## src/rtl/axil_crossbar_grant_rd.sv

```systemverilog
// Read-channel grant FSM for an AXI-Lite crossbar: decodes one read address,
// holds a one-hot slave grant for the transaction, and answers unmapped reads with DECERR.
module axil_crossbar_grant_rd #(
    parameter int NUMBER_SLAVE   = 8,
    parameter int AXI_ADDR_WIDTH = 32,
    parameter logic [NUMBER_SLAVE*AXI_ADDR_WIDTH-1:0] SLAVE_BASE_ADDR = '0,
    parameter logic [NUMBER_SLAVE*AXI_ADDR_WIDTH-1:0] SLAVE_ADDR_MASK = '0
) (
    input  logic                      aclk,
    input  logic                      areset,
    input  logic [AXI_ADDR_WIDTH-1:0] m_axil_araddr,
    input  logic                      m_axil_arvalid,
    input  logic                      m_axil_arready,
    input  logic                      m_axil_rvalid,
    input  logic                      m_axil_rready,
    output logic [NUMBER_SLAVE-1:0]   grant_rd_trans,
    output logic [NUMBER_SLAVE-1:0]   s_axil_arvalid,
    output logic [NUMBER_SLAVE-1:0]   s_axil_rready,
    output logic                      err_arready,
    output logic                      err_rvalid,
    output logic [1:0]                err_rresp,
    output logic                      busy
);

    typedef enum logic [2:0] {
        IDLE,
        ADDR,
        DATA,
        ERR_ADDR,
        ERR_DATA
    } state_t;

    state_t                  state_reg;
    state_t                  state_next;
    logic [NUMBER_SLAVE-1:0] grant_reg;
    logic [NUMBER_SLAVE-1:0] grant_next;
    logic [NUMBER_SLAVE-1:0] hit;
    logic [NUMBER_SLAVE-1:0] hit_onehot;

    generate
        for (genvar gi = 0; gi < NUMBER_SLAVE; gi++) begin : g_decode
            assign hit[gi] = ((m_axil_araddr & SLAVE_ADDR_MASK[gi*AXI_ADDR_WIDTH +: AXI_ADDR_WIDTH])
                              == SLAVE_BASE_ADDR[gi*AXI_ADDR_WIDTH +: AXI_ADDR_WIDTH]);
        end
    endgenerate

    // Isolate the lowest set bit so overlapping windows resolve to the lowest slave index.
    assign hit_onehot = hit & (~hit + NUMBER_SLAVE'(1));

    always_ff @(posedge aclk or posedge areset) begin
        if (areset) begin
            state_reg <= IDLE;
            grant_reg <= '0;
        end else begin
            state_reg <= state_next;
            grant_reg <= grant_next;
        end
    end

    always_comb begin
        state_next     = state_reg;
        grant_next     = grant_reg;
        s_axil_arvalid = '0;
        s_axil_rready  = '0;
        err_arready    = 1'b0;
        err_rvalid     = 1'b0;
        err_rresp      = 2'b00;
        case (state_reg)
            IDLE: begin
                grant_next = '0;
                if (m_axil_arvalid) begin
                    if (|hit) begin
                        state_next = ADDR;
                        grant_next = hit_onehot;
                    end else begin
                        state_next = ERR_ADDR;
                    end
                end
            end
            ADDR: begin
                s_axil_arvalid = grant_reg & {NUMBER_SLAVE{m_axil_arvalid}};
                // A concurrent rvalid here is ignored; the beat is taken in DATA.
                if (m_axil_arvalid && m_axil_arready) begin
                    state_next = DATA;
                end
            end
            DATA: begin
                s_axil_rready = grant_reg & {NUMBER_SLAVE{m_axil_rready}};
                if (m_axil_rvalid && m_axil_rready) begin
                    state_next = IDLE;
                    grant_next = '0;
                end
            end
            ERR_ADDR: begin
                err_arready = 1'b1;
                state_next  = ERR_DATA;
            end
            ERR_DATA: begin
                err_rvalid = 1'b1;
                err_rresp  = 2'b11;
                if (m_axil_rready) begin
                    state_next = IDLE;
                end
            end
            default: begin
                state_next = IDLE;
                grant_next = '0;
            end
        endcase
    end

    assign grant_rd_trans = grant_reg;
    assign busy           = (state_reg != IDLE);

endmodule
```

## config.mk

```make
export PLATFORM = asap7
export DESIGN_NAME = axil_crossbar_grant_rd
export DESIGN_NICKNAME = d
export VERILOG_FILES = /design/src/rtl/axil_crossbar_grant_rd.sv
export SDC_FILE = /design/constraint.sdc
export NUM_CORES = 1
export LEC_CHECK = 0
export BUFFER_PORTS_ARGS = -buffer_cell BUFx4_ASAP7_75t_R
export CAP_MARGIN = 20
export CORE_MARGIN = 1
export CORE_UTILIZATION = 32
export CORNER = TC
export CTS_CLUSTER_SIZE = 40
export DETAILED_ROUTE_END_ITERATION = 10
export PLACE_DENSITY = 0.83
export SYNTH_ARGS = -nofsm -noshare
export SYNTH_HDL_FRONTEND = slang
export SYNTH_SLANG_ARGS = --single-unit
```

## constraint.sdc

```tcl
# times in ps, capacitances in fF
create_clock -name aclk -period 492 [get_ports aclk]
set_input_delay 49.2 -clock aclk [delete_from_list [all_inputs] [get_ports aclk]]
set_output_delay 49.2 -clock aclk [all_outputs]
set_load 3 [all_outputs]
```

==> results of run 1 <==
-- worst max-delay path, delay by kind of cell (launching register included) --
kind	cells	cell delay, ps
DFF	1	73
buffers and inverters	2	52
and+or+nand+nor	2	56
-- kinds of logic after synthesis --
group	count (synthesis)
other cells	2
buf+inv	30
flops	4
compound gates	6
simple gates	11
-- synth_stat cells --
cell type | n | share of area (%)
INVx4 | 1 | 1.6
OA211x2 | 1 | 2.2
AO32x1 | 1 | 2.2
AND3x1 | 2 | 3.2
NAND2x1 | 1 | 1.6
INVx1 | 5 | 4.0
DFFASRHQNx1 | 4 | 28
AND4x1 | 2 | 3.8
NAND3x1 | 1 | 3.0
AO33x2 | 1 | 2.7
AO21x1 | 2 | 3.2
INVx2 | 1 | 1.1
AND2x2 | 3 | 4.9
TIEHIx1 | 1 | 0.81
AND4x2 | 1 | 2.2
AND3x2 | 1 | 1.9
TIELOx1 | 1 | 0.81
AO21x2 | 1 | 1.9
BUFx2 | 23 | 31
-- per-stage QoR --
| stage | power [W] | hold WS [ps] | setup WS, ps |
|---|---|---|---|
| floorplan | 0.0000554 | 36.7 | 283 |
| global placement | 0.0000650 | 62.8 | 267 |
| detailed placement | 0.0000655 | 63.1 | 266 |
| CTS | 0.0000754 | 27.3 | 228 |
| global route | 0.0000787 | 26.1 | 220 |
| finish | 0.0000752 | 27.2 | 227 |
-- per-layer routing --
| layer | vias up | track usage [%] |
|---|---|---|
| M7 | - | 0 |
| M6 | 0 | 0 |
| M5 | 0 | 3.88 |
| M4 | 20 | 4.25 |
| M3 | 54 | 6.21 |
| M2 | 203 | 4.96 |
| M1 | 156 | - |
-- layout make-up --
class / count / area [um2]
tie cells: 25 / 1.09
flip-flops and latches: 4 / 1.52
repair buffers: 13 / 1.33
fillers: 103 / 8.21
well taps: 28 / 0.816
inverters: 7 / 0.365
clock buffers: 3 / 0.219
multi-input cells: 17 / 1.76
-- how the worst min path moves through the flow --
stage	to	slack [ps]	startpoint	cells past startpoint
CTS	grant_rd_trans[0]	27	areset	2
finish	grant_rd_trans[0]	27	areset	2
detailed placement	grant_rd_trans[0]	63	areset	2
floorplan	grant_rd_trans[0]	37	areset	1
global placement	grant_rd_trans[0]	63	areset	2
global route	state_reg[1]	26	areset	2
-- power by group --
part | total, W | switching [W] | internal [W]
logic | 0.0000439 | 0.0000217 | 0.0000222
registers | 0.0000215 | 0.00000653 | 0.0000149
clock network | 0.00000983 | 0.00000370 | 0.00000612
total | 0.0000752 | 0.0000319 | 0.0000432
==> run_results.csv, run 1 <==
group,metric,value,unit
outcome,outcome,"complete, no violations",
detailed_routing,postRouteWirelength,109,um
placed_design,dpl.hpwl,96.7,um
global_routing,grt.total_usage,3.79,%
power_and_ir_drop,power.leakage,4.89,nW
global_routing,grt_overflow,0,
worst_setup_path,r2r_cells,3,
clock_tree,cts_resized,0,
layout,mostFrequentLayoutCells,"TIELOx1, BUFx4, INVx1",
clock_tree,path_clk_slew,10,ps
floorplanning,io_pins,67,
synth,yosys.area_share.simple,20.5,%
worst_setup_path,end_kind,"primary output",
synth,synthAdderAreaFrac,0,%
worst_setup_path,start_kind,"flip-flop",
synth,synth_warnings,1,
sta,report.final.setup_viol,0,
sta,worstMarginPinSlew,65.0,ps
global_routing,grt_pass1_wl,172,um
synth,synthDistinctLibCells,19,
layout,design_area,7.10,um2
clock_tree,cts_sinks,4,
sta,final-hold-violation-count,0,
sta,rsz0062_at_grt,"false",
min_path,hold_path_class,"in -> async",
sta,slew-limit-headroom,79.7,%
job,cap_violations,0,
global_routing,grt_start_max_net_pins,9,
synth,synth_comb_area_leader,"buffers and inverters",
sta,max_freq,3770,MHz
sta,period_needed,265,ps
synth,synth_area_per_cell,0.102,um2
global_routing,grt_pass1_vias,430,
detailed_routing,wl_m2,25,um
worst_setup_path,crit_required,443,ps
floorplanning,die_y,6.11,um
detailed_routing,first_pass_iters,2,
clock_tree,h-tree-depth,1,
layout,nNetsFinal,109,
sta,final.setup_skew,1.07,ps
placed_design,place_inst,94,
worst_setup_path,path_class,"reg -> out",
worst_setup_path,timing.rr.end,"state_reg[1]",
synth,yosysSeqAreaShare,28.0,%
clock_tree,postCtsSetupRepairBufs,0,
clock_tree,cts_tree,"built",
layout,drive_gt1_share,37.7,%
layout,final_common_cell,"TIELOx1",
floorplanning,die_area,37.3,um2
floorplanning,core_area,15.3,um2
clock_tree,cts_buffers,3,
clock_tree,clk_latency,34,ps
worst_setup_path,cp_slowest_cell,"DFFASRHQNx1",
layout,final_cells,97,
layout,area_delta_synth_final,31.3,%
placed_design,gp_congestion,0.466,
clock_tree,cts_max_path_buffers,2,
synth,ys_ff_latch,4,
clock_tree,postCtsHoldBufs,0,
worst_setup_path,worst_ep_arrival_time,216,ps
synth,synth_xor_xnor_area_share,0,%
detailed_routing,highest_layer,"M5",
detailed_routing,initialDrtViolationCount,1,
detailed_routing,drtAntennaViolNets,0,
detailed_routing,drc,0,
worst_setup_path,timing.rr.start,"state_reg[0]",
sta,period_share,53.9,%
detailed_routing,m4WireLength,26,um
worst_setup_path,worstPathMaxFanout,6,
synth,synth_compound_area_share,12.1,%
placed_design,port_buffers,13,
layout,final_util,46.4,%
worst_setup_path,max_stage_delay,73,ps
sta,tns,0,ps
worst_setup_path,path_cells,"INVx1 -> AND2x2 -> AND4x1 -> BUFx4",
synth,synth_cells,53,
floorplanning,die_x,6.11,um
worst_setup_path,cp-startpoint,"state_reg[1]",
layout,largest_reg_flops,3,
detailed_routing,wl_per_cell,1.12,um
detailed_routing,vias,433,
power_and_ir_drop,powerDensity,10600,mW/mm2
floorplanning,initial_utilization,35.3,%
synth,synth_area,5.41,um2
worst_setup_path,worstSetupEndpoint,"s_axil_rready[0]",
detailed_routing,viasPerCell,4.46,
floorplanning,core.rowCount,14,
worst_setup_path,rrSetupSlack,309,ps
layout,antenna_cells,0,
clock_tree,clockRootBuffer,"BUFx2",
placed_design,dpl_cell_area,6.88,um2
power_and_ir_drop,peakVddDrop,0.00219,V
sta,report.final.slew_viol_count,0,
detailed_routing,m3_length,42,um
No activity file was read; power rests on OpenSTA's default activity.
==> run 2: changes to the inputs <==
--- a/config.mk
+++ b/config.mk
@@ -8,11 +8,11 @@
 export BUFFER_PORTS_ARGS = -buffer_cell BUFx4_ASAP7_75t_R
 export CAP_MARGIN = 20
 export CORE_MARGIN = 1
-export CORE_UTILIZATION = 32
+export CORE_UTILIZATION = 30
 export CORNER = TC
 export CTS_CLUSTER_SIZE = 40
 export DETAILED_ROUTE_END_ITERATION = 10
-export PLACE_DENSITY = 0.83
+export PLACE_DENSITY = 0.79
 export SYNTH_ARGS = -nofsm -noshare
 export SYNTH_HDL_FRONTEND = slang
 export SYNTH_SLANG_ARGS = --single-unit
==> constraint.sdc (replaced) <==
# times in ps, capacitances in fF
create_clock -name aclk -period 277 [get_ports aclk]
set_input_delay 27.7 -clock aclk [delete_from_list [all_inputs] [get_ports aclk]]
set_output_delay 27.7 -clock aclk [all_outputs]
set_load 3 [all_outputs]
==> run_results.csv, run 2 (synthesis gave the netlist of run 1 again) <==
group,metric,value,unit
worst_setup_path,end_kind,"primary output",
global_routing,grt_overflow,0,
sta,report.final.setup_viol,0,
layout,final_common_cell,"TIELOx1",
sta,worstMarginPinSlew,66.1,ps
power_and_ir_drop,switchingPower,0.0000566,W
sta,report.final.slew_viol_count,0,
worst_setup_path,worstPathMaxFanout,6,
clock_tree,cts_max_path_buffers,2,
power_and_ir_drop,intPower,0.0000768,W
worst_setup_path,rrSetupSlack,93,ps
detailed_routing,m3_length,39,um
sta,final-hold-violation-count,0,
power_and_ir_drop,finalPower,0.000133,W
clock_tree,postCtsSetupRepairBufs,0,
layout,final_util,42.0,%
placed_design,dpl.hpwl,94.7,um
clock_tree,clk_latency,34,ps
clock_tree,path_clk_slew,9,ps
worst_setup_path,timing.rr.end,"state_reg[1]",
worst_setup_path,start_kind,"flip-flop",
layout,fillCellCount,102,
global_routing,grt_pass1_vias,405,
detailed_routing,initialDrtViolationCount,7,
clock_tree,clockRootBuffer,"BUFx2",
sta,period_needed,244,ps
clock_tree,h-tree-depth,1,
detailed_routing,viasPerCell,4.19,
clock_tree,postCtsHoldBufs,0,
power_and_ir_drop,clkPwrFrac,13.0,%
detailed_routing,drtAntennaViolNets,0,
layout,multi_input_area,1.76,um2
worst_setup_path,timing.rr.start,"state_reg[0]",
sta,final.setup_skew,1.24,ps
global_routing,grt_pass1_wl,164,um
detailed_routing,wl_per_cell,1.10,um
detailed_routing,first_pass_iters,2,
detailed_routing,wl_m2,30,um
floorplanning,io_pins,67,
layout,drive_gt1_share,37.7,%
outcome,outcome,"complete, no violations",
layout,nNetsFinal,109,
detailed_routing,vias,415,
detailed_routing,m4WireLength,24,um
layout,mostFrequentLayoutCells,"TIELOx1, BUFx4, INVx1",
placed_design,gp_congestion,0.492,
clock_tree,cts_buffers,3,
job,cap_violations,0,
sta,max_freq,4100,MHz
placed_design,port_buffers,13,
floorplanning,initial_utilization,31.7,%
floorplanning,die_y,6.25,um
power_and_ir_drop,power.leakage,4.89,nW
layout,regArea,1.52,um2
layout,area_delta_synth_final,32.3,%
global_routing,grt.total_usage,3.53,%
floorplanning,die_x,6.25,um
power_and_ir_drop,powerDensity,18600,mW/mm2
sta,tns,0,ps
detailed_routing,drc,0,
sta,holdWs,5.23,ps
floorplanning,core_area,17.1,um2
worst_setup_path,crit_required,249,ps
worst_setup_path,worst_ep_arrival_time,216,ps
detailed_routing,postRouteWirelength,109,um
clock_tree,cts_resized,0,
min_path,hold_path_class,"in -> async",
power_and_ir_drop,switching_share,42.4,%
layout,antenna_cells,0,
floorplanning,die_area,39.0,um2
power_and_ir_drop,peakVddDrop,0.00413,V
sta,rsz0062_at_grt,"false",
clock_tree,cts_tree,"built",
layout,largest_reg_flops,3,
power_and_ir_drop,pwr-share-seq,28.7,%
floorplanning,core.rowCount,15,
sta,slew-limit-headroom,79.3,%
global_routing,grt_start_max_net_pins,9,
worst_setup_path,r2r_cells,3,
worst_setup_path,path_class,"reg -> out",
clock_tree,cts_sinks,4,
power_and_ir_drop,pwr-share-comb,58.3,%
sta,period_share,88.1,%
[run 2: cell counts in the layout (fill, tap and decap cells not counted)]
Identical to the previous run, type by type.
[run 2: worst max-delay path by stage]
stage | cells past startpoint | endpoint | from
6_report | 4 | s_axil_rready[0] | state_reg[1]
3_5_place_dp | 4 | s_axil_rready[0] | state_reg[1]
4_1_cts | 4 | s_axil_rready[0] | state_reg[1]
2_1_floorplan | 3 | err_rresp[0] | state_reg[2]
3_3_place_gp | 4 | s_axil_rready[0] | state_reg[1]
5_1_grt | 4 | s_axil_rready[0] | state_reg[1]
[run 2: critical path, stage by stage (launching register included)]
cell and delay, ps:
DFFASRHQNx1 72, INVx1 24, AND2x2 26, AND4x1 32, BUFx4 28
[run 2: power groups by stage]
stage	logic, W	registers [W]	clock network, W
2_1_floorplan	0.0000617	0.0000367	0
3_3_place_gp	0.0000773	0.0000382	0
3_5_place_dp	0.0000781	0.0000384	0
4_1_cts	0.0000783	0.0000381	0.0000178
5_1_grt	0.0000816	0.0000388	0.0000188
6_report	0.0000778	0.0000382	0.0000174
[run 2: cell type report]
type,instances,share of cell area [%]
Tie cell,25,15.3
Sequential cell,4,21.2
Tap cell,30,12.2
Timing Repair Buffer,13,18.5
Clock buffer,3,3.05
Inverter,7,5.09
Multi-Input combinational cell,17,24.6
[run 2: routing by layer]
layer	global-route usage (%)	share of wire (%)
M7	0	0
M6	0	0
M5	3.92	12
M4	3.01	22
M3	5.00	36
M2	6.20	28
[run 2: per-stage QoR]
stage | cells | setup WS [ps] | instance area [um2]
global route | 99 | 27.9 | 7.16
floorplan | 76 | 89.1 | 6.42
global placement | 96 | 72.9 | 6.94
finish | 99 | 32.9 | 7.16
CTS | 99 | 33.7 | 7.16
detailed placement | 96 | 71.7 | 6.94
==> run 3: changes to the inputs <==
--- a/config.mk
+++ b/config.mk
@@ -8,11 +8,12 @@
 export BUFFER_PORTS_ARGS = -buffer_cell BUFx4_ASAP7_75t_R
 export CAP_MARGIN = 20
 export CORE_MARGIN = 1
-export CORE_UTILIZATION = 30
+export CORE_UTILIZATION = 31
 export CORNER = TC
+export CTS_BUF_LIST = BUFx2_ASAP7_75t_R
 export CTS_CLUSTER_SIZE = 40
 export DETAILED_ROUTE_END_ITERATION = 10
-export PLACE_DENSITY = 0.79
+export PLACE_DENSITY = 0.81
 export SYNTH_ARGS = -nofsm -noshare
 export SYNTH_HDL_FRONTEND = slang
 export SYNTH_SLANG_ARGS = --single-unit
==> run_results.csv, run 3 (synthesis gave the netlist of run 1 again) <==
group,metric,value,unit
outcome,outcome,"complete, no violations",
worst_setup_path,path_class,"reg -> out",
floorplanning,initial_utilization,32.5,%
detailed_routing,viasPerCell,4.27,
clock_tree,postCtsHoldBufs,0,
power_and_ir_drop,pwr-share-seq,28.7,%
power_and_ir_drop,switching_share,42.3,%
clock_tree,h-tree-depth,1,
detailed_routing,drtAntennaViolNets,0,
power_and_ir_drop,switchingPower,0.0000563,W
sta,final-hold-violation-count,0,
clock_tree,postCtsSetupRepairBufs,0,
floorplanning,core.rowCount,15,
sta,period_share,88.0,%
sta,worstMarginPinSlew,64.0,ps
detailed_routing,drc,0,
global_routing,grt_overflow,0,
clock_tree,clk_latency,34,ps
floorplanning,core_area,16.6,um2
layout,antenna_cells,0,
worst_setup_path,end_kind,"primary output",
placed_design,port_buffers,13,
layout,area_delta_synth_final,32.3,%
layout,nNetsFinal,109,
worst_setup_path,crit_family,"flip-flops",
layout,mostFrequentLayoutCells,"TIELOx1, BUFx4, INVx1",
worst_setup_path,timing.rr.end,"state_reg[1]",
worst_setup_path,timing.rr.start,"state_reg[0]",
layout,drive_gt1_share,37.7,%
power_and_ir_drop,intPower,0.0000768,W
clock_tree,cts_tree,"built",
sta,rsz0062_at_grt,"false",
global_routing,grt_pass1_wl,162,um
detailed_routing,wl_per_cell,1.06,um
detailed_routing,postRouteWirelength,105,um
worst_setup_path,cp_num_buf_inv,2,
worst_setup_path,cp_slowest_cell,"DFFASRHQNx1",
worst_setup_path,rrSetupSlack,95,ps
power_and_ir_drop,finalPower,0.000133,W
sta,final.setup_skew,1.42,ps
power_and_ir_drop,pwr-share-comb,58.3,%
layout,fillCellCount,105,
clock_tree,cts_max_path_buffers,2,
detailed_routing,first_pass_iters,2,
floorplanning,die_area,38.2,um2
sta,period_needed,244,ps
worst_setup_path,max_stage_delay,73,ps
sta,report.final.setup_viol,0,
power_and_ir_drop,peakVddDrop,0.00384,V
sta,report.final.slew_viol_count,0,
clock_tree,cts_resized,0,
job,cap_violations,0,
global_routing,grt.total_usage,3.60,%
floorplanning,io_pins,67,
clock_tree,clockRootBuffer,"BUFx2",
sta,slew-limit-headroom,80.0,%
power_and_ir_drop,powerDensity,18600,mW/mm2
worst_setup_path,worstPathMaxFanout,6,
detailed_routing,vias,423,
sta,tns,0,ps
detailed_routing,initialDrtViolationCount,7,
floorplanning,die_x,6.18,um
clock_tree,path_clk_slew,10,ps
layout,final_common_cell,"TIELOx1",
worst_setup_path,r2r_cells,3,
sta,max_freq,4100,MHz
min_path,hold_path_class,"in -> async",
layout,final_util,43.1,%
clock_tree,cts_buffers,3,
power_and_ir_drop,clkPwrFrac,13.0,%
worst_setup_path,path_cells,"INVx1 -> AND2x2 -> AND4x1 -> BUFx4",
worst_setup_path,crit_required,249,ps
clock_tree,cts_sinks,4,
worst_setup_path,worst_ep_arrival_time,216,ps
placed_design,gp_congestion,0.493,
floorplanning,die_y,6.18,um
global_routing,grt_start_max_net_pins,9,
worst_setup_path,start_kind,"flip-flop",
placed_design,dpl.hpwl,93.6,um
global_routing,grt_pass1_vias,427,
layout,largest_reg_flops,3,
power_and_ir_drop,power.leakage,4.89,nW
run 3: cell counts in the layout (fill, tap and decap cells not counted):
No cell type changed its count.
run 3: layout make-up:
cell class	count	area (um2)	area share, %
tie	25	1.09	15.3
inverter	7	0.365	5.09
sequential	4	1.52	21.2
tap	30	0.875	12.2
clock buffer	3	0.219	3.05
multi-input combinational	17	1.76	24.6
timing repair buffer	13	1.33	18.5
run 3: per-stage QoR:
stage | hold slack [ps] | cells | setup WS, ps | area, um2
2_1_floorplan | 15.2 | 76 | 89.1 | 6.42
3_3_place_gp | 41.1 | 96 | 72.9 | 6.94
3_5_place_dp | 41.4 | 96 | 72.6 | 6.94
4_1_cts | 4.72 | 99 | 34.0 | 7.16
5_1_grt | 5.51 | 99 | 28.1 | 7.16
6_report | 4.77 | 99 | 33.3 | 7.16
run 3: per-layer routing:
layer	wire [um]	track usage (%)	part of all wire, %
M4	25	3.75	24
M5	16	4.32	15
M7	0	0	0
M6	0	0	0
M2	25	5.40	24
M3	38	5.08	36
run 3: power by group through the flow:
stage	sequential (W)	clock [W]	combinational, W
finish	0.0000381	0.0000173	0.0000776
global route	0.0000389	0.0000183	0.0000813
CTS	0.0000381	0.0000176	0.0000782
detailed placement	0.0000384	0	0.0000780
global placement	0.0000381	0	0.0000774
floorplan	0.0000367	0	0.0000617
run 3: worst max path at each step:
| stage | to | slack (ps) | startpoint | depth (start not counted) |
|---|---|---|---|---|
| floorplan | err_rresp[0] | 89 | state_reg[2] | 3 |
| global placement | s_axil_rready[0] | 73 | state_reg[1] | 4 |
| detailed placement | s_axil_rready[0] | 73 | state_reg[1] | 4 |
| CTS | s_axil_rready[0] | 34 | state_reg[1] | 4 |
| global route | s_axil_rready[0] | 28 | state_reg[1] | 4 |
| finish | s_axil_rready[0] | 33 | state_reg[1] | 4 |
